`src/rtl/posit_encoder.sv`:
```
// Bit-serial posit encoder: packs sign/scale/fraction into an N-bit posit with
// round-to-nearest-even; zero, NaR and regime saturation take a 1-cycle path.
module posit_encoder #(
  parameter int N       = 16,
  parameter int ES      = 2,
  parameter int FRAC_W  = 16,
  parameter int SCALE_W = 8
) (
  input  logic                      clk,
  input  logic                      rst,
  input  logic                      encoder_start,
  input  logic                      is_zero,
  input  logic                      is_nar,
  input  logic                      sign,
  input  logic signed [SCALE_W-1:0] scale,
  input  logic [FRAC_W-1:0]         frac,
  input  logic                      sticky_in,
  output logic [N-1:0]              posit_out,
  output logic                      encode_done,
  output logic                      busy
);

  localparam int TW    = ES + FRAC_W;
  localparam int CNT_W = $clog2(N) + 1;
  localparam int BIT_W = $clog2(N);
  localparam logic [N-2:0] MAXPOS = '1;
  localparam logic [N-2:0] MINPOS = {{(N-2){1'b0}}, 1'b1};

  typedef enum logic [1:0] {S_IDLE, S_EMIT, S_ROUND, S_DONE} state_t;

  state_t             state_q;
  logic [N-1:0]       posit_q;
  logic               done_q;
  logic               busy_q;
  logic [CNT_W-1:0]   run_cnt_q;
  logic               run_val_q;
  logic               term_done_q;
  logic [BIT_W-1:0]   bit_cnt_q;

  logic [N-2:0]       body_q;
  logic [TW-1:0]      tail_q;
  logic               sign_q;
  logic               sticky_q;

  logic signed [SCALE_W-1:0] k_s;
  int                 k_i;
  logic [CNT_W-1:0]   run_len_d;
  logic               emit_bit;
  logic               guard;
  logic               sticky;
  logic [N-2:0]       body_rnd_d;
  logic               capture;

  function automatic logic [N-2:0] round_rne(input logic [N-2:0] body,
                                             input logic g, input logic s);
    // An all-ones body is maxpos: incrementing it would wrap into NaR.
    if (g && (body[0] || s) && !(&body)) return body + 1'b1;
    return body;
  endfunction

  function automatic logic [N-1:0] apply_sign(input logic neg, input logic [N-2:0] body);
    logic [N-1:0] mag;
    mag = {1'b0, body};
    return neg ? (~mag + 1'b1) : mag;
  endfunction

  assign k_s     = scale >>> ES;
  assign capture = (state_q == S_IDLE) && encoder_start;

  always_comb begin
    k_i       = int'(k_s);
    run_len_d = (k_i >= 0) ? CNT_W'(k_i + 1) : CNT_W'(-k_i);
  end

  // Regime run first, then its terminator, then the tail MSB-first.
  always_comb begin
    emit_bit = tail_q[TW-1];
    if (run_cnt_q != '0)  emit_bit = run_val_q;
    else if (!term_done_q) emit_bit = ~run_val_q;
  end

  always_comb begin
    guard      = tail_q[TW-1];
    sticky     = (|tail_q[TW-2:0]) | sticky_q;
    body_rnd_d = round_rne(body_q, guard, sticky);
  end

  // Datapath registers: captured at start, shifted while emitting.
  always_ff @(posedge clk) begin
    if (capture) begin
      body_q   <= '0;
      tail_q   <= {scale[ES-1:0], frac};
      sign_q   <= sign;
      sticky_q <= sticky_in;
    end else if (state_q == S_EMIT) begin
      body_q <= {body_q[N-3:0], emit_bit};
      if (run_cnt_q == '0 && term_done_q) tail_q <= tail_q << 1;
    end
  end

  // Control FSM with registered outputs.
  always_ff @(posedge clk) begin
    if (rst) begin
      state_q     <= S_IDLE;
      posit_q     <= '0;
      done_q      <= 1'b0;
      busy_q      <= 1'b0;
      run_cnt_q   <= '0;
      run_val_q   <= 1'b0;
      term_done_q <= 1'b0;
      bit_cnt_q   <= '0;
    end else begin
      done_q <= 1'b0;
      unique case (state_q)
        S_IDLE: begin
          if (encoder_start) begin
            busy_q      <= 1'b1;
            run_cnt_q   <= run_len_d;
            run_val_q   <= ~k_s[SCALE_W-1];
            term_done_q <= 1'b0;
            bit_cnt_q   <= '0;
            if (is_nar) begin
              posit_q <= {1'b1, {(N-1){1'b0}}};
              state_q <= S_DONE;
            end else if (is_zero) begin
              posit_q <= '0;
              state_q <= S_DONE;
            end else if (k_i >= N - 2) begin
              posit_q <= apply_sign(sign, MAXPOS);
              state_q <= S_DONE;
            end else if (k_i <= -(N - 1)) begin
              posit_q <= apply_sign(sign, MINPOS);
              state_q <= S_DONE;
            end else begin
              state_q <= S_EMIT;
            end
          end
        end
        S_EMIT: begin
          if (run_cnt_q != '0)   run_cnt_q   <= run_cnt_q - 1'b1;
          else if (!term_done_q) term_done_q <= 1'b1;
          bit_cnt_q <= bit_cnt_q + 1'b1;
          if (bit_cnt_q == BIT_W'(N - 2)) state_q <= S_ROUND;
        end
        S_ROUND: begin
          posit_q <= apply_sign(sign_q, body_rnd_d);
          state_q <= S_DONE;
        end
        S_DONE: begin
          done_q  <= 1'b1;
          busy_q  <= 1'b0;
          state_q <= S_IDLE;
        end
        default: state_q <= S_IDLE;
      endcase
    end
  end

  assign posit_out   = posit_q;
  assign encode_done = done_q;
  assign busy        = busy_q;

endmodule

```
`config.mk`:
```
export PLATFORM = asap7
export DESIGN_NAME = posit_encoder
export DESIGN_NICKNAME = d
export VERILOG_FILES = /design/src/rtl/posit_encoder.sv
export SDC_FILE = /design/constraint.sdc
export NUM_CORES = 1
export LEC_CHECK = 0
export ABC_AREA = 0
export CAP_MARGIN = 30
export CORE_MARGIN = 3
export CORE_UTILIZATION = 32
export CORNER = WC
export CTS_CLUSTER_SIZE = 14
export DETAILED_ROUTE_END_ITERATION = 12
export DONT_BUFFER_PORTS = 1
export GPL_TIMING_DRIVEN = 0
export PLACE_DENSITY = 0.58
export SKIP_CTS_REPAIR_TIMING = 1
export SYNTH_ARGS = -nofsm -noshare
export SYNTH_HDL_FRONTEND = slang
export SYNTH_SLANG_ARGS = --single-unit
```
`constraint.sdc`:
```
# times in ps, capacitances in fF
create_clock -name clk -period 1740 [get_ports clk]
set_clock_uncertainty 15 [all_clocks]
set_input_delay 87 -clock clk [delete_from_list [all_inputs] [get_ports clk]]
set_output_delay 87 -clock clk [all_outputs]
set_load 5 [all_outputs]
```
# Word level (Yosys, flattened, before mapping)
# Index checks and enable logic that the tools add are counted.
# totals
reg_bits	66
output_inout_bits	18
word_cells	94
# op_classes
n_addsub	6
n_lt_le_gt_ge	3
eq_ne	9
n_mux	36
bitwise	4
n_reduce_logical	24
# op_table
cell	count
16-bit 2-to-1 mux	8
18-bit 2-to-1 mux	3
16-bit one-hot mux with 2 select lines	1
15-bit 2-to-1 mux	2
17-bit OR reduction	1
16-bit by 1-bit adder with 16-bit output (second input constant)	1
15-bit NOT with 16-bit output	1
15-bit by 1-bit adder with 15-bit output (second input constant)	1
5-bit 2-to-1 mux	3
15-bit AND reduction	1
2-bit 2-to-1 mux	6
5-bit one-hot mux with 2 select lines	1
2-bit AND reduction	5
2-bit nonzero test	5
3-bit AND reduction	3
2-bit one-hot mux with 4 select lines	1
4-bit one-hot mux with 2 select lines	1
1-bit 2-to-1 mux	7
6-bit by 1-bit greater-or-equal comparator with 1-bit output (second input constant)	1
6-bit by 5-bit greater-or-equal comparator with 1-bit output (second input constant)	1
6-bit by 5-bit less-or-equal comparator with 1-bit output (second input constant)	1
2-bit != test (second input constant)	3
5-bit by 2-bit adder with 5-bit output (second input constant)	1
5-bit logical NOT	1
other kinds (17)	23

# Longest topological paths before layout
# depth
word_depth	11
ltp_mapped	11
depth_no_buf	8

# Worst setup path after synthesis
# Ideal clock, no wire load.
# synth_path
path_kind	register to register
from	register body_q[3]
to	register posit_q[14], in the netlist posit_out[14]
setup_time_ps	7.9
t_arrival_ps	650.8
required_time_ps	1717.1
setup_slack_ps	1066.3
path_stages_with_launch	12
n_path_buf	3
synth_period_minus_slack_ps	673.7
path_cell_list	DFFHQNx1 > OR4x1 > BUFx6f > OR4x2 > OA211x2 > BUFx6f > OA31x2 > OR5x1 > AND4x1 > OA21x2 > OA211x2 > BUFx6f
# synth_between
elab_chain_cells	9
elab_cells_between_ends	11
classes_between	2 x add/sub; 5 x mux; 1 x bitwise; 3 x reduce/logical
# synth_rtl
element	line_no	source
start, declared	40	logic [N-2:0] body_q;
start signal, assigned	96	body_q <= {body_q[N-3:0], emit_bit};
branches (longest 4 deep; another with 15-bit by 1-bit adder with 15-bit output)	n/a	
15-bit 2-to-1 mux (*)	58	return body;
15-bit NOT with 16-bit output	64	return neg ? (~mag + 1'b1) : mag;
16-bit by 1-bit adder with 16-bit output	64	
16-bit 2-to-1 mux (*)	64	
16-bit one-hot mux with 2 select lines (*)	114	unique case (state_q)
end signal, assigned	123	posit_q <= {1'b1, {(N-1){1'b0}}};
end signal, assigned	129	posit_q <= apply_sign(sign, MAXPOS);
end signal, assigned	132	posit_q <= apply_sign(sign, MINPOS);
end, declared	32	logic [N-1:0] posit_q;
# Every way passes the cells marked *. The select of a mux whose other input is x is not followed.
# A chain may end at the register's enable or synchronous reset.

# Worst setup path after layout
# Same ends and word-level chain as after synthesis.

==> parameters.txt <==
Parameter                              Value

Setup path
  Critical-path maximum fanout    9
  Launch point of the worst reg-to-reg path    body_q[3]
  Crit Path Class    reg2reg
  Worst Setup EP    posit_out[14]
  Worst setup path startpoint    body_q[3]
  R2R Path End    posit_out[14]
  Setup slack of the most critical reg-to-reg path    slightly above 1000 ps
  Category of the worst setup path capture point    flip-flop
  Setup crit start kind    flip-flop
  Depth of the most critical reg-to-reg path    11
  Data arrival time of the critical path    roughly 790 ps
  CP Data Required Time    roughly 1800 ps

Yosys
  Number of synthesized register bits    66
  Synth top area cells    DFFHQNx1, OA211x2, NAND2x1
  Synthesized instance count    470
  Mapped Avg Cell Area    between 0.1 and 0.15 um^2
  Top cell type's share of synthesized area    between 30% and 40%
  Top flip-flop cell by instance count after synthesis    DFFHQNx1
  Syn Nets    approximately 500
  Most common cell in the netlist    DFFHQNx1
  Leading cell types by count after synthesis    DFFHQNx1, INVx1, NAND2x1, OA211x2, BUFx2
  Netlist cell types    40
  Sequential share of the synthesized area    a little under a third
  Fraction of registers with async set/reset    0%
  Area of the mapped netlist    60.2 um^2
  Synthesis Warnings    1
  Cell type contributing the most total cell area after synthesis    DFFHQNx1

Route
  Vias per cell    about 6.9
  WL per Instance    2.13 um
  Final wirelength    1.26 mm
  Count of antenna-violating nets left after detailed routing    0
  Total M4 wirelength after detailed routing    between 100 and 150 um
  Wire length on M3    between 500 and 600 um
  Number of remaining DRC errors    0
  Vias    4,081
  WL M2    around 520 um
  Drt first pass iters    4
  Initial drt markers    95

STA
  Fin crit share    around two fifths
  Number of slew-limit violations in the final report    0
  Achievable clock frequency    ~1400 MHz
  Min cycle time layout    roughly 720 ps
  Final hold violation count    0
  Sum Neg Setup Slack    0 ps
  Setup violations, final    0
  Post-route worst hold slack    slightly above 9 ps
  Relative slew slack    roughly two thirds
  Worst slew pin tran    between 100 and 150 ps
  Unrepaired setup endpoints after global routing    false

Clock tree
  Worst-path clk slew    ~37 ps
  Number of buffers created by CTS    9
  Total number of clock tree sinks    66
  Clock tree from TritonCTS    built
  Latest clock arrival within the worst-skew pair    between 90 and 100 ps
  Root buffer cell    BUFx4
  H-tree depth    3
  Maximum clock path buffer count    2

Pwr
  Sw Share    ~34%
  Leakage power of the design    722 nW
  Power density relative to cell area    2410 mW/mm^2
  Switching pwr    approximately 0.000054 W
  Fraction of power consumed by the clock network    about a fifth
  Part of the power in combinational logic    between 40% and 50%
  Peak supply drop    0.000566 V
  Int Power    about 0.00010 W
  Part of the total power dissipated in sequential elements    about 39%

Run
  Max capacitance violation total    0

Status
  Outcome    finished, final reports clean

Final layout
  Share of final-layout standard cells stronger than drive strength 1    about two fifths
  Final design area excluding fillers    between 60 and 70 um^2
  Area growth from synthesis to layout    9.21%
  Final cell utilization of the core    between 30% and 40%
  Count of antenna diodes in the layout    0
  Final layout net count    slightly above 500

Floorplanning
  Die boundary width    a little under 20 um
  Die outline area    ~400 um^2
  Top Ports    49
  Effective utilization at floorplan    ~33%
  Height of the die    19.7 um
  Core Region    181 um^2
  # rows    49

Hold path
  Class of the tightest hold or removal check    in2reg

Global routing
  Pin count of the biggest net entering global routing    13
  Global-route wire length before repair    about 2.0 mm
  Via count of the first global-routing pass    3,774
  Aggregate global routing overflow    0
  Aggregate global-route resource usage    ~4%

Placed design
  Count of buffers from port buffering    0
  HPWL reported at the end of detailed placement    between 1 and 1.5 mm
  Final GP Congestion    around 0.54
  Cell Area, Placed    63.0 um^2
worst min-delay path by stage:
stage | from | to | slack (ps) | cells past startpoint
after global placement | tail_q[15] | tail_q[15] | 66 | 1
after floorplan | tail_q[3] | tail_q[3] | 64 | 1
after detailed placement | tail_q[15] | tail_q[15] | 67 | 1
final | frac[14] | tail_q[14] | 9 | 3
after global routing | frac[13] | tail_q[13] | 1 | 3
after CTS | frac[0] | tail_q[0] | -23 | 1
placed cells by master (no fill, tap or decap), types with 2 or more instances in the layout:
cell type / Yosys / layout
OR5x1: 2 / 2
AO221x1: 4 / 4
OAI21x1: 5 / 5
OA31x2: 4 / 4
AND2x2: 8 / 8
NAND3x1: 2 / 2
BUFx4: 1 / 10
BUFx2: 38 / 44
XOR2x2: 6 / 6
INVx1: 48 / 48
NAND2x1: 45 / 45
DFFHQNx1: 66 / 66
OR4x1: 3 / 3
NOR3x1: 4 / 4
AOI211x1: 14 / 14
BUFx5: 2 / 2
OR3x1: 18 / 18
OR4x2: 2 / 2
OA211x2: 43 / 43
AND3x1: 11 / 11
AO21x1: 24 / 24
OR5x2: 3 / 3
BUFx6f: 5 / 5
OA21x2: 33 / 33
INVx5: 0 / 2
AO22x1: 4 / 4
AND4x2: 4 / 4
XNOR2x2: 17 / 17
BUFx3: 2 / 2
NOR2x1: 12 / 12
AOI21x1: 28 / 28
BUFx10: 0 / 3
AND4x1: 3 / 3
metrics by stage:
stage | setup slack [ps] | cells | power [W]
CTS | 1021 | 584 | 0.000159
finish | 1022 | 590 | 0.000158
global placement | 1029 | 568 | 0.000127
floorplan | 1066 | 470 | 0.000121
detailed placement | 1028 | 568 | 0.000128
global route | 1008 | 590 | 0.000165
cell families after synthesis:
kind of cell | synth area share, %
AOI/OAI and AO/OA | 32.2
and+or+nand+nor | 18.8
buffers and inverters | 10.6
DFF | 32.0
xor gates and xnor gates | 6.13
adders and majority gates | 0.218
sequential cells by signal, indices dropped and copies added, names as in the netlist:
signal,flops
tail_q,18
sticky_q,1
busy,1
body_q,15
posit_out,16
bit_cnt_q,4
state_q,2
term_done_q,1
run_val_q,1
sign_q,1
run_cnt_q,5
encode_done,1
worst max-delay path, stage by stage, from the launching register on:
cell and delay, ps:
DFFHQNx1 116, OR4x1 72, BUFx6f 37, OR4x2 79, OA211x2 63, BUFx6f 34, OA31x2 56, OR5x1 90
AND4x1 36, OA21x2 36, OA211x2 50, BUFx6f 27
per-layer routing:
metal | track usage [%] | vias to the layer above | part of all wire (%)
M7 | 0 | - | 0
M6 | 0 | 0 | 0
M5 | 1.29 | 0 | 3.7
M4 | 2.59 | 28 | 11
M3 | 7.10 | 160 | 44
M1 | - | 1666 | -
M2 | 8.62 | 2227 | 41
power groups by stage:
stage	sequential [W]	combinational [W]	clock (W)
finish	0.0000612	0.0000651	0.0000322
global route	0.0000620	0.0000690	0.0000339
CTS	0.0000612	0.0000654	0.0000326
detailed placement	0.0000627	0.0000653	0
global placement	0.0000626	0.0000647	0
floorplan	0.0000612	0.0000594	0
area by class of cell:
| type | count | area [um^2] |
|---|---|---|
| fill | 851 | 115 |
| multi-input combinational | 306 | 34.5 |
| sequential | 66 | 19.2 |
| buffer | 50 | 4.30 |
| tap | 98 | 2.86 |
| inverter | 48 | 2.10 |
| clock buffer | 13 | 1.97 |
| timing repair buffer | 6 | 0.437 |
| clock inverter | 3 | 0.277 |
(Power assumes the default switching activity.)
